==> src/rtl/fifo_gray_pkg.sv <==
// Shared Gray-code helpers for the dual-clock FIFO pointer controllers (read and write side).
package fifo_gray_pkg;

    localparam int GRAY_MAX_W = 32;

    // Pointer width carries one extra wrap bit above the RAM address width.
    function automatic int ptr_width(input int addr_bits);
        return addr_bits + 1;
    endfunction

    function automatic logic [GRAY_MAX_W-1:0] bin2gray(input logic [GRAY_MAX_W-1:0] bin);
        return bin ^ (bin >> 1);
    endfunction

    // Zero-extended narrow codes convert correctly because the upper bits stay 0.
    function automatic logic [GRAY_MAX_W-1:0] gray2bin(input logic [GRAY_MAX_W-1:0] gray);
        logic [GRAY_MAX_W-1:0] bin;
        bin[GRAY_MAX_W-1] = gray[GRAY_MAX_W-1];
        for (int i = GRAY_MAX_W - 2; i >= 0; i--) begin
            bin[i] = bin[i+1] ^ gray[i];
        end
        return bin;
    endfunction

endpackage

==> src/rtl/fifo_gray_cnt.sv <==
// Registered binary + Gray pointer counter with enable and asynchronous active-high reset.
module fifo_gray_cnt
    import fifo_gray_pkg::*;
#(
    parameter int W = 11
) (
    input  logic         clk,
    input  logic         rst,
    input  logic         en,
    output logic [W-1:0] bin,
    output logic [W-1:0] gray
);

    logic [W-1:0] bin_r;
    logic [W-1:0] gray_r;
    logic [W-1:0] bin_next_s;
    logic [W-1:0] gray_next_s;

    assign bin_next_s  = bin_r + {{(W-1){1'b0}}, 1'b1};
    assign gray_next_s = W'(bin2gray(GRAY_MAX_W'(bin_next_s)));

    // Both codes advance together so the Gray value always mirrors the binary count.
    always_ff @(posedge clk or posedge rst) begin
        if (rst) begin
            bin_r  <= {W{1'b0}};
            gray_r <= {W{1'b0}};
        end else if (en) begin
            bin_r  <= bin_next_s;
            gray_r <= gray_next_s;
        end else begin
            bin_r  <= bin_r;
            gray_r <= gray_r;
        end
    end

    assign bin  = bin_r;
    assign gray = gray_r;

endmodule

==> src/rtl/fifo_rd_gray_ctrl.sv <==
// Read-side pointer/flag controller of the dual-clock FIFO, clocked only by rd_clk.
// Optional FIFO_RD_LEVEL_EN adds o_rd_level (entries in RAM, excluding the output register).
module fifo_rd_gray_ctrl
    import fifo_gray_pkg::*;
#(
    parameter int INT_FIFO_PTR_BITS_CNT = 10
) (
    input  logic                             rd_clk,
    input  logic                             rd_rst,
    input  logic                             i_dready,
    input  logic [INT_FIFO_PTR_BITS_CNT:0]   i_wr_grayptr,
    output logic                             rd_en,
    output logic                             o_valid,
    output logic [INT_FIFO_PTR_BITS_CNT-1:0] o_rd_intptr,
    output logic [INT_FIFO_PTR_BITS_CNT:0]   o_rd_grayptr
`ifdef FIFO_RD_LEVEL_EN
    ,
    output logic [INT_FIFO_PTR_BITS_CNT:0]   o_rd_level
`endif
);

    localparam int N  = INT_FIFO_PTR_BITS_CNT;
    localparam int PW = ptr_width(N);

    logic [PW-1:0] rd_bin_s;
    logic [PW-1:0] rd_gray_s;
    logic          empty_s;
    logic          rd_en_s;
    logic          valid_r;

    fifo_gray_cnt #(.W(PW)) u_rd_cnt (
        .clk  (rd_clk),
        .rst  (rd_rst),
        .en   (rd_en_s),
        .bin  (rd_bin_s),
        .gray (rd_gray_s)
    );

    // Full-width compare including the wrap bit.
    assign empty_s = (rd_gray_s == i_wr_grayptr);

    // Load the output register when it is free or being drained this cycle.
    always_comb begin
        rd_en_s = 1'b0;
        if (!empty_s && (!valid_r || i_dready)) begin
            rd_en_s = 1'b1;
        end else begin
            rd_en_s = 1'b0;
        end
    end

    // Output register valid: set on load, cleared on drain, otherwise held.
    always_ff @(posedge rd_clk or posedge rd_rst) begin
        if (rd_rst) begin
            valid_r <= 1'b0;
        end else if (rd_en_s) begin
            valid_r <= 1'b1;
        end else if (i_dready) begin
            valid_r <= 1'b0;
        end else begin
            valid_r <= valid_r;
        end
    end

    assign rd_en        = rd_en_s;
    assign o_valid      = valid_r;
    assign o_rd_intptr  = rd_bin_s[N-1:0];
    assign o_rd_grayptr = rd_gray_s;

`ifdef FIFO_RD_LEVEL_EN
    assign o_rd_level = PW'(gray2bin(GRAY_MAX_W'(i_wr_grayptr))) - rd_bin_s;
`else
    logic unused_wrap_s;
    assign unused_wrap_s = rd_bin_s[N];
`endif

endmodule

==> config.mk <==
export PLATFORM = ihp-sg13g2
export DESIGN_NAME = fifo_rd_gray_ctrl
export DESIGN_NICKNAME = d
export VERILOG_FILES = /design/src/rtl/fifo_gray_pkg.sv /design/src/rtl/fifo_gray_cnt.sv /design/src/rtl/fifo_rd_gray_ctrl.sv
export SDC_FILE = /design/constraint.sdc
export NUM_CORES = 1
export LEC_CHECK = 0
export BUFFER_PORTS_ARGS = -buffer_cell sg13g2_buf_2
export CAP_MARGIN = 0
export CORE_UTILIZATION = 45
export CTS_CLUSTER_SIZE = 6
export DETAILED_ROUTE_END_ITERATION = 10
export PLACE_DENSITY = 0.7
export SETUP_SLACK_MARGIN = 0.3
export SYNTH_ARGS = -nofsm -noshare
export SYNTH_HDL_FRONTEND = slang
export SYNTH_HIERARCHICAL = 1
export SYNTH_SLANG_ARGS = --single-unit
==> constraint.sdc <==
create_clock -name rd_clk -period 1.3 [get_ports rd_clk]
set_input_delay 0.26 -clock rd_clk [delete_from_list [all_inputs] [get_ports rd_clk]]
set_output_delay 0.26 -clock rd_clk [all_outputs]
set_load 0.01 [all_outputs]
; ---- Word-level counts from Yosys, hierarchy flattened
; Cells that the tools add are included.
[op_classes]
add_sub_neg = 1
n_eq_ne = 1
n_mux = 3
bitwise = 1
reduce_logical = 5
[op_table]
columns = operator, n
row1 = "adder 11 x 1 -> 11 bit, second input constant", 1
row2 = equality test 11 bit, 1
row3 = bitwise XOR 11 x 10 -> 11 bit, 1
row4 = 2-to-1 mux 1 bit, 3
row5 = zero test 1 bit, 2
row6 = nonzero test 2 bit, 1
row7 = logical AND 1 bit, 1
row8 = logical OR 1 bit, 1
[word_totals]
ff_bits = 23
output_inout_bits = 23

; ---- Longest topological paths before layout
; Gate-level depths: netlist of the first run.
[depth]
depth_word = 5
mapped_depth = 9
depth_no_buf = 7

; ---- Cells and area by module
; Netlist of the first run, hierarchy kept.
[by_module_without_submodules]
columns = mod, n_inst, cells_each, area_each_um2
row1 = fifo_gray_cnt, 1, 114, 2073.8
row2 = fifo_rd_gray_ctrl, 1, 21, 290.3

; ---- Worst setup path after synthesis of the first run
; Ideal clock, no wire load.
[synth_path]
kind = register to register
from = register u_rd_cnt.gray_r[10], in the netlist u_rd_cnt/gray[10]
to = register u_rd_cnt.gray_r[10], in the netlist u_rd_cnt/gray[10]
t_arrival_ns = 1.186
slack_ns = -0.009
path_stages_with_launch = 10
synth_period_minus_slack_ns = 1.309
cell_sequence = dfrbpq_1 -> buf_1 -> xnor2_1 -> nand4_1 -> nor3_2 -> a21oi_1 -> buf_2 -> and2_1 -> nand4_1 -> xnor2_1
[synth_via]
elab_chain_cells = 4
[synth_rtl]
columns = element, line_no
row1 = "start, declared", fifo_gray_cnt.sv:15  ; logic [W-1:0] gray_r;
row2 = "start signal, assigned", fifo_gray_cnt.sv:26  ; gray_r <= {W{1'b0}};
row3 = "start signal, assigned", fifo_gray_cnt.sv:29  ; gray_r <= gray_next_s;
row4 = "start signal, assigned", fifo_gray_cnt.sv:32  ; gray_r <= gray_r;
row5 = equality test 11 bit, fifo_rd_gray_ctrl.sv:40  ; assign empty_s = (rd_gray_s == i_wr_grayptr);
row6 = zero test 1 bit, fifo_rd_gray_ctrl.sv:45  ; if (!empty_s && (!valid_r || i_dready)) begin
row7 = logical AND 1 bit, fifo_rd_gray_ctrl.sv:45
row8 = 2-to-1 mux 1 bit, fifo_rd_gray_ctrl.sv:45
row9 = net rd_en, fifo_rd_gray_ctrl.sv:12  ; output logic rd_en,
; The timed path passes the listed nets, and every way through them passes these cells.
; A chain may end at the register's enable or synchronous reset.

; ---- Worst setup path in the final report of the first run
[layout_path]
from = register u_rd_cnt.gray_r[10], in the netlist u_rd_cnt/gray[10]
to = output port rd_en
[layout_via]
elab_chain_cells = 4
[layout_rtl]
columns = element, line_no
row1 = equality test 11 bit, fifo_rd_gray_ctrl.sv:40
row2 = zero test 1 bit, fifo_rd_gray_ctrl.sv:45
row3 = logical AND 1 bit, fifo_rd_gray_ctrl.sv:45
row4 = 2-to-1 mux 1 bit, fifo_rd_gray_ctrl.sv:45
row5 = "end, declared", fifo_rd_gray_ctrl.sv:12
; No other way between the ends.

==> flow_metrics.py, run 1 <==
metrics = {
    "timing": {
        "clock.fmax_ghz": 0.770,
        "setup_viol": 0,
        "period_share": 0.998,
        "finalHoldViolCount": 0,
        "drv_fanout": 0,
        "skew_ps": 4.99,
        "tightest_slew_ps": 226,
        "tns_ps": 0,
        "rsz0062_at_grt": "true",
        "post-route-min-period_ps": 1300,
        "slew_viol_final": 0,
        "holdWs_ps": 231,
        "relSlewSlack": 0.910,
    },
    "cts": {
        "cts_buffers": 5,
        "clockBufferDepth": 2,
        "cts_num_sinks": 22,
        "cts_root_buf": "buf_4",
        "clk_pin_slew_ps": 40,
        "cts_htree_levels": 2,
        "holdBufCountCts": 0,
        "clk_latency_ps": 190,
        "cts_tree": "done",
    },
    "logic_synthesis": {
        "syn_avg_cell_area_sq_um": 17.5,
        "seq_area_frac_synth": 0.456,
        "yosys.area_share.simple": 0.242,
        "synth_comb_area_leader": "simple AND/OR/NAND/NOR gates",
        "synth-seq-cells": 22,
        "syn_nets": 149,
        "synth-xor-area-share": 0.147,
        "muxShareOfSynthArea": 0.0153,
        "ys_warn_count": 4,
        "synth_compound_area_frac": 0.0591,
        "synthCells": 135,
        "ys_types": 26,
        "synth_area_sq_um": 2360,
    },
    "worst_hold_path": {
        "hp-class": "in -> reg",
        "min_from": "i_dready",
    },
    "global_route": {
        "grt_max_degree": 9,
        "grt_util_all_layers": 0.0585,
        "grt_pass1_vias": 1178,
        "antenna_found_initial": 0,
        "grt_pass1_wl_microns": 7200,
        "grt_overflow": 0,
    },
    "power": {
        "p_leak_nw": 144,
        "power.total_mw": 2.27,
        "vdd.ir_drop.worst_mv": 4.88,
        "power_density_nw_per_um2": 776,
    },
    "setup_path": {
        "worstPathRequired_ps": 1040,
        "crit_type": "reg -> out",
        "max_stage_delay_ps": 190,
        "r2r_slack_ps": 40,
        "start_kind": "flip-flop",
        "crit_chain": "xnor2_1 -> nand4_1 -> nor3_2 -> a21oi_2 -> buf_8 -> buf_8",
        "worstPathArrival_ps": 1040,
        "crit_start": "u_rd_cnt/gray[10]",
        "cp.depth": 6,
        "crit_end": "rd_en",
        "worst_path_max_delay_cell": "dfrbpq_2",
        "worst_path_dominant_cell_family": "simple AND/OR/NAND/NOR gates",
        "cp.buffers_inverters": 2,
        "cpMostUsedCell": "buf_8",
        "crit_fanout": 2,
        "rr_endpoint": "u_rd_cnt/gray[9]",
        "r2r-start": "u_rd_cnt/gray[10]",
        "critPathCaptureType": "output port",
        "ff2ff_path_depth": 9,
    },
    "final_layout": {
        "fillers": 252,
        "area_growth_pct": 24.0,
        "nNetsFinal": 207,
        "n_antenna_cell": 0,
        "seq_area_sq_um": 1090,
        "drive_gt1_frac": 0.342,
        "final_cells": 193,
        "multi_input_area_sq_um": 1110,
    },
    "route": {
        "totalWireLength_microns": 4590,
        "dr.pass1.iters": 5,
        "drtAntennaViolNets": 0,
        "dr_wl_metal4_microns": 162,
        "metal2_length_microns": 2350,
        "vias": 1136,
        "metal3_length_microns": 2080,
        "drc": 0,
        "viasPerCell": 5.89,
        "first_iter_violations": 72,
        "wl_per_cell_microns": 23.8,
    },
    "floorplan": {
        "io_pins": 37,
        "start_util": 0.483,
        "die_h_microns": 107,
        "die_w_microns": 107,
        "row_count": 18,
        "core_area_sq_um": 4900,
        "tapCellCount": 0,
        "die_area_sq_um": 11600,
    },
    "placement": {
        "gp_congestion": 0.476,
        "dpl.hpwl_microns": 3550,
        "numPortBuffers": 36,
        "dp.cells": 178,
    },
    "job": {
        "maxCapViolCount": 0,
    },
    "outcome": {
        "status": "finished clean",
    },
}
what timing repair did:
action                                  CTS  global route
endpoints found under the setup margin   22            22
gates resized for setup                  12             6
pin swaps                                 4             6
setup buffers                             5             3
cells in the mapped netlist (all sizes together):
| master | number | share of area |
|---|---|---|
| nand2b | 1 | 0.0038 |
| nand4 | 11 | 0.051 |
| nand3 | 12 | 0.046 |
| nand2 | 12 | 0.037 |
| or3 | 2 | 0.012 |
| inv | 9 | 0.021 |
| buf | 8 | 0.060 |
| nand3b | 6 | 0.032 |
| o21ai | 4 | 0.015 |
| and3 | 2 | 0.011 |
| nor3 | 1 | 0.0069 |
| and2 | 3 | 0.012 |
| a21oi | 2 | 0.0077 |
| xnor2 | 23 | 0.14 |
| mux2 | 2 | 0.015 |
| nor2b | 4 | 0.015 |
| xor2 | 1 | 0.0061 |
| and4 | 2 | 0.012 |
| nor2 | 1 | 0.0031 |
| a22oi | 2 | 0.0092 |
| dfrbpq | 22 | 0.46 |
| a21o | 5 | 0.027 |
cells in the final DEF (no fill, tap or decap), types with 2 or more instances in the layout:
cell	synthesis	routed
a21o_1	5	5
a22oi_1	2	2
and2_1	3	2
and3_1	2	2
and4_1	2	2
buf_1	1	14
buf_2	3	38
buf_4	1	8
buf_8	2	4
dfrbpq_1	22	14
dfrbpq_2	0	8
inv_1	9	10
mux2_1	2	2
nand2_1	12	10
nand2_2	0	2
nand3_1	12	12
nand3b_1	6	6
nand4_1	11	11
nor2b_1	4	4
o21ai_1	4	4
or3_2	2	2
xnor2_1	23	23
registers in the layout, summed over array words and instances, names as in the netlist:
register / cells
o_valid: 1
u_rd_cnt/bin: 10
u_rd_cnt/gray: 11
through the flow:
step           worst slack, ps  utilization  instance area (sq um)
3_3_place_gp              5.97        0.554                   2710
2_1_floorplan              139            -                   2420
3_5_place_dp             -55.5        0.554                   2710
5_1_grt                  -96.1        0.599                   2930
6_report                  2.12        0.599                   2930
4_1_cts                   39.9        0.588                   2880
worst min-delay path by stage:
stage                              endpoint  slack [ps]  cells past startpoint
after floorplan           u_rd_cnt/gray[10]         290                      1
after global placement     u_rd_cnt/gray[0]         300                      2
after detailed placement   u_rd_cnt/gray[0]         310                      2
after CTS                           o_valid         220                      2
after global routing                o_valid         220                      2
final                               o_valid         230                      2
layer usage:
metal,track usage,part of all wire
Metal3,0.0886,0.45
Metal2,0.149,0.51
Metal4,0.00426,0.035
Metal5,0,0
cell type report:
cell class | count | share of cell area
Multi-Input combinational cell | 96 | 0.379
Sequential cell | 22 | 0.373
Timing Repair Buffer | 59 | 0.199
Inverter | 9 | 0.0210
Clock buffer | 5 | 0.0248
Clock inverter | 2 | 0.00371
report_power, final:
group | total [mW] | switching [mW] | internal, mW
combinational | 0.612 | 0.279 | 0.332
sequential | 1.37 | 0.168 | 1.20
clock | 0.295 | 0.148 | 0.146
cells by family after synthesis:
kind of cell,after synthesis
muxes,2
DFF,22
AOI/OAI and AO/OA,13
xor gates and xnor gates,24
and+or+nand+nor,57
buffers and inverters,17
No activity file was read; power rests on OpenSTA's default activity.
==> run 2, diff against run 1 <==
--- a/config.mk
+++ b/config.mk
@@ -7,10 +7,13 @@
 export LEC_CHECK = 0
 export BUFFER_PORTS_ARGS = -buffer_cell sg13g2_buf_2
 export CAP_MARGIN = 0
-export CORE_UTILIZATION = 45
+export CELL_PAD_IN_SITES_DETAIL_PLACEMENT = 0
+export CELL_PAD_IN_SITES_GLOBAL_PLACEMENT = 1
+export CORE_UTILIZATION = 42
 export CTS_CLUSTER_SIZE = 6
 export DETAILED_ROUTE_END_ITERATION = 10
-export PLACE_DENSITY = 0.7
+export PLACE_DENSITY_LB_ADDON = 0.1
+export REMOVE_ABC_BUFFERS = 1
 export SETUP_SLACK_MARGIN = 0.3
 export SYNTH_ARGS = -nofsm -noshare
 export SYNTH_HDL_FRONTEND = slang
==> flow_metrics.py, run 2 (same netlist as run 1, synthesis figures left out) <==
metrics = {
    "timing": {
        "tns_ps": -92.3,
        "slew_viol_final": 0,
        "tightest_slew_ps": 230,
        "skew_ps": 3.41,
        "clock.fmax_ghz": 0.747,
        "post-route-min-period_ps": 1340,
        "holdWs_ps": 213,
        "relSlewSlack": 0.908,
        "setup_viol": 5,
        "period_share": 1.03,
        "finalHoldViolCount": 0,
        "rsz0062_at_grt": "true",
        "drv_fanout": 0,
        "setup_slack_ps": -38.6,
    },
    "route": {
        "dr.pass1.iters": 4,
        "metal3_length_microns": 2210,
        "vias": 1118,
        "drtAntennaViolNets": 0,
        "totalWireLength_microns": 4760,
        "dr_wl_metal4_microns": 6,
        "metal2_length_microns": 2540,
        "wl_per_cell_microns": 23.9,
        "viasPerCell": 5.62,
        "drc": 0,
        "first_iter_violations": 67,
    },
    "setup_path": {
        "worstPathArrival_ps": 1080,
        "rr_endpoint": "u_rd_cnt/gray[9]",
        "critPathCaptureType": "output port",
        "r2r-start": "u_rd_cnt/gray[9]",
        "worstPathRequired_ps": 1040,
        "crit_type": "reg -> out",
        "start_kind": "flip-flop",
        "crit_fanout": 3,
        "r2r_slack_ps": -20,
        "ff2ff_path_depth": 10,
    },
    "placement": {
        "dp.cells": 183,
        "dpl.hpwl_microns": 3660,
        "placed_cell_area_sq_um": 2750,
        "gp_congestion": 0.495,
        "numPortBuffers": 36,
        "pre_cts_ws_ps": -50.8,
    },
    "final_layout": {
        "largest_reg_flops": 11,
        "fin_util": 0.570,
        "nNetsFinal": 213,
        "final_cell_area_sq_um": 3050,
        "final_common_cell": "buf_2",
        "final_cell_mix": "38 x buf_2, 23 x xnor2_1, 16 x dfrbpq_1, 16 x buf_1, 12 x nand3_1",
        "drive_gt1_frac": 0.347,
        "area_growth_pct": 28.9,
        "final_cells": 199,
        "n_antenna_cell": 0,
    },
    "floorplan": {
        "die_w_microns": 110,
        "core_area_sq_um": 5340,
        "start_util": 0.442,
        "row_count": 19,
        "die_area_sq_um": 12100,
        "io_pins": 37,
        "die_h_microns": 110,
        "tapCellCount": 0,
    },
    "global_route": {
        "grt_overflow": 0,
        "grt_pass1_vias": 1191,
        "grt_util_all_layers": 0.0575,
        "grt_pass1_wl_microns": 7600,
        "grt_max_degree": 9,
        "antenna_found_initial": 0,
    },
    "cts": {
        "holdBufCountCts": 0,
        "clk_latency_ps": 190,
        "cts_tree": "done",
        "clockBufferDepth": 2,
        "cts_num_sinks": 22,
        "cts_buffers": 5,
        "clk_pin_slew_ps": 40,
        "cts_htree_levels": 2,
        "cts_root_buf": "buf_4",
    },
    "outcome": {
        "status": "finished, violations left",
        "violations": "negative setup slack",
    },
    "worst_hold_path": {
        "hp-class": "in -> reg",
        "min_from": "i_dready",
        "min_to": "o_valid",
        "whs_path_depth": 2,
    },
    "power": {
        "p_leak_nw": 161,
        "power_density_nw_per_um2": 756,
        "vdd.ir_drop.worst_mv": 6.24,
        "power.total_mw": 2.31,
    },
    "job": {
        "maxCapViolCount": 0,
    },
}
-- run 2: routing by layer --
metal,share of wire,global-route usage,vias up
Metal3,0.47,0.0953,4
Metal2,0.53,0.140,503
Metal1,-,-,611
Metal5,0,0,-
Metal4,0.0013,0,0
-- run 2: where the power goes --
part           switching [mW]  total, mW  internal (mW)
combinational           0.278      0.636          0.358
clock                   0.149      0.296          0.146
sequential              0.178       1.37           1.20
-- run 2: worst max path at each step --
stage	startpoint	endpoint	slack, ps	cells past startpoint
after global placement	i_wr_grayptr[3]	u_rd_cnt/gray[6]	-40	10
after detailed placement	i_wr_grayptr[3]	u_rd_cnt/gray[4]	-50	10
after global routing	u_rd_cnt/gray[3]	u_rd_cnt/gray[9]	-150	10
final	u_rd_cnt/gray[9]	rd_en	-40	7
after CTS	u_rd_cnt/gray[10]	rd_en	-70	7
after floorplan	i_wr_grayptr[9]	u_rd_cnt/gray[8]	-420	7
-- run 2: area by class of cell --
type / count / area, sq um
flip-flops and latches: 22 / 1090
multi-input cells: 96 / 1110
inverters: 9 / 50.8
repair buffers: 65 / 711
clock inverters: 2 / 10.9
fillers: 309 / 2300
clock buffers: 5 / 72.6
-- run 2: worst max-delay path, cell delays in order, from the launching register on --
cell and delay, ps:
dfrbpq_2 200, xnor2_1 100, nand4_1 150, nor3_2 140, a21oi_2 70, buf_8 90, buf_8 70, buf_8 70
-- run 2: repair_timing --
| item | in CTS | in global routing |
|---|---|---|
| endpoints found under the setup margin | 22 | 23 |
| setup buffers | 5 | 4 |
| pin swaps | 9 | 6 |
| resized for setup | 20 | 8 |
==> run 3, diff against run 2 <==
==> constraint.sdc (replaced) <==
create_clock -name rd_clk -period 1.5 [get_ports rd_clk]
set_input_delay 0.3 -clock rd_clk [delete_from_list [all_inputs] [get_ports rd_clk]]
set_output_delay 0.3 -clock rd_clk [all_outputs]
set_load 0.01 [all_outputs]
==> flow_metrics.py, run 3 (same netlist as run 1, synthesis figures left out) <==
metrics = {
    "cts": {
        "cts_num_sinks": 22,
        "clk_pin_slew_ps": 40,
        "clk_latency_ps": 190,
        "cts_tree": "done",
        "cts_buffers": 5,
        "holdBufCountCts": 0,
        "clockBufferDepth": 2,
        "cts_root_buf": "buf_4",
        "cts_htree_levels": 2,
    },
    "floorplan": {
        "die_h_microns": 110,
        "die_area_sq_um": 12100,
        "core_area_sq_um": 5340,
        "tapCellCount": 0,
        "die_w_microns": 110,
        "io_pins": 37,
        "start_util": 0.442,
        "row_count": 19,
    },
    "final_layout": {
        "final_cells": 200,
        "final_common_cell": "buf_2",
        "final_cell_area_sq_um": 3070,
        "nNetsFinal": 214,
        "final_cell_mix": "36 x buf_2, 23 x xnor2_1, 18 x buf_1",
        "largest_reg_flops": 11,
        "drive_gt1_frac": 0.350,
        "n_antenna_cell": 0,
        "area_growth_pct": 29.9,
        "fillers": 298,
    },
    "setup_path": {
        "critPathCaptureType": "output port",
        "crit_type": "reg -> out",
        "ff2ff_path_depth": 10,
        "start_kind": "flip-flop",
        "r2r_slack_ps": 190,
        "r2r-start": "u_rd_cnt/gray[9]",
        "worstPathArrival_ps": 1060,
        "worstPathRequired_ps": 1200,
        "crit_fanout": 3,
        "rr_endpoint": "u_rd_cnt/gray[6]",
    },
    "timing": {
        "slew_viol_final": 0,
        "setup_viol": 0,
        "clock.fmax_ghz": 0.738,
        "relSlewSlack": 0.903,
        "tightest_slew_ps": 244,
        "setup_slack_ps": 145,
        "finalHoldViolCount": 0,
        "period_share": 0.904,
        "drv_fanout": 0,
        "tns_ps": 0,
        "rsz0062_at_grt": "true",
        "skew_ps": 3.11,
        "post-route-min-period_ps": 1360,
    },
    "placement": {
        "dp.cells": 178,
        "placed_cell_area_sq_um": 2670,
        "numPortBuffers": 36,
        "pre_cts_ws_ps": 79.5,
        "dpl.hpwl_microns": 3710,
        "gp_congestion": 0.492,
    },
    "global_route": {
        "grt_max_degree": 9,
        "grt_pass1_wl_microns": 7830,
        "grt_pass1_vias": 1184,
        "grt_overflow": 0,
        "grt_util_all_layers": 0.0590,
        "antenna_found_initial": 0,
    },
    "power": {
        "power_density_nw_per_um2": 653,
        "p_leak_nw": 163,
        "vdd.ir_drop.worst_mv": 4.86,
    },
    "route": {
        "metal3_length_microns": 2240,
        "metal2_length_microns": 2620,
        "wl_per_cell_microns": 24.6,
        "vias": 1155,
        "first_iter_violations": 63,
        "dr.pass1.iters": 4,
        "drtAntennaViolNets": 0,
        "drc": 0,
        "totalWireLength_microns": 4930,
        "viasPerCell": 5.78,
        "dr_wl_metal4_microns": 65,
    },
    "outcome": {
        "status": "finished clean",
    },
    "job": {
        "maxCapViolCount": 0,
    },
    "worst_hold_path": {
        "whs_path_depth": 2,
        "hp-class": "in -> reg",
        "min_to": "o_valid",
        "min_from": "i_dready",
    },
}
-- run 3: routing by layer --
metal / vias to the layer above / track usage / part of all wire
Metal5: - / 0 / 0
Metal4: 0 / 0 / 0.013
Metal3: 19 / 0.0929 / 0.46
Metal2: 521 / 0.151 / 0.53
Metal1: 615 / - / -
-- run 3: metrics by stage --
| stage | total power [mW] | util | hold WS, ps |
|---|---|---|---|
| finish | 2.01 | 0.575 | 250 |
| global placement | 1.69 | 0.501 | 306 |
| floorplan | 1.45 | - | 311 |
| global route | 2.12 | 0.575 | 239 |
| detailed placement | 1.70 | 0.501 | 314 |
| CTS | 2.02 | 0.564 | 247 |
-- run 3: area by class of cell --
type | instances | area (sq um) | area share
multi-input combinational | 96 | 1110 | 0.360
sequential | 22 | 1100 | 0.357
timing repair buffer | 66 | 731 | 0.238
clock buffer | 5 | 72.6 | 0.0236
inverter | 9 | 54.4 | 0.0177
clock inverter | 2 | 10.9 | 0.00354
-- run 3: power by group --
part / internal [mW] / switching [mW]
logic: 0.312 / 0.268
clock network: 0.127 / 0.132
registers: 1.04 / 0.127
total: 1.48 / 0.527
-- run 3: critical path, stage by stage, from the launching register on --
cell and delay [ps]:
dfrbpq_2 200, xnor2_1 90, nand4_1 180, nor3_2 160
a21oi_2 70, buf_8 90, buf_8 70
-- run 3: what timing repair did --
action | in CTS | in global routing
resized for setup | 30 | 4
pin swaps | 9 | 7
setup buffers | 12 | 3
endpoints found under the setup margin | 20 | 22
-- run 3: worst max path at each step --
| stage | slack [ps] | cells after the start | from | end |
|---|---|---|---|---|
| 2_1_floorplan | -260 | 7 | i_wr_grayptr[9] | u_rd_cnt/gray[8] |
| 3_3_place_gp | 80 | 10 | i_wr_grayptr[3] | u_rd_cnt/gray[6] |
| 3_5_place_dp | 80 | 10 | i_wr_grayptr[3] | u_rd_cnt/gray[6] |
| 4_1_cts | 210 | 6 | u_rd_cnt/gray[6] | rd_en |
| 5_1_grt | 50 | 6 | u_rd_cnt/gray[3] | rd_en |
| 6_report | 140 | 6 | u_rd_cnt/gray[9] | rd_en |
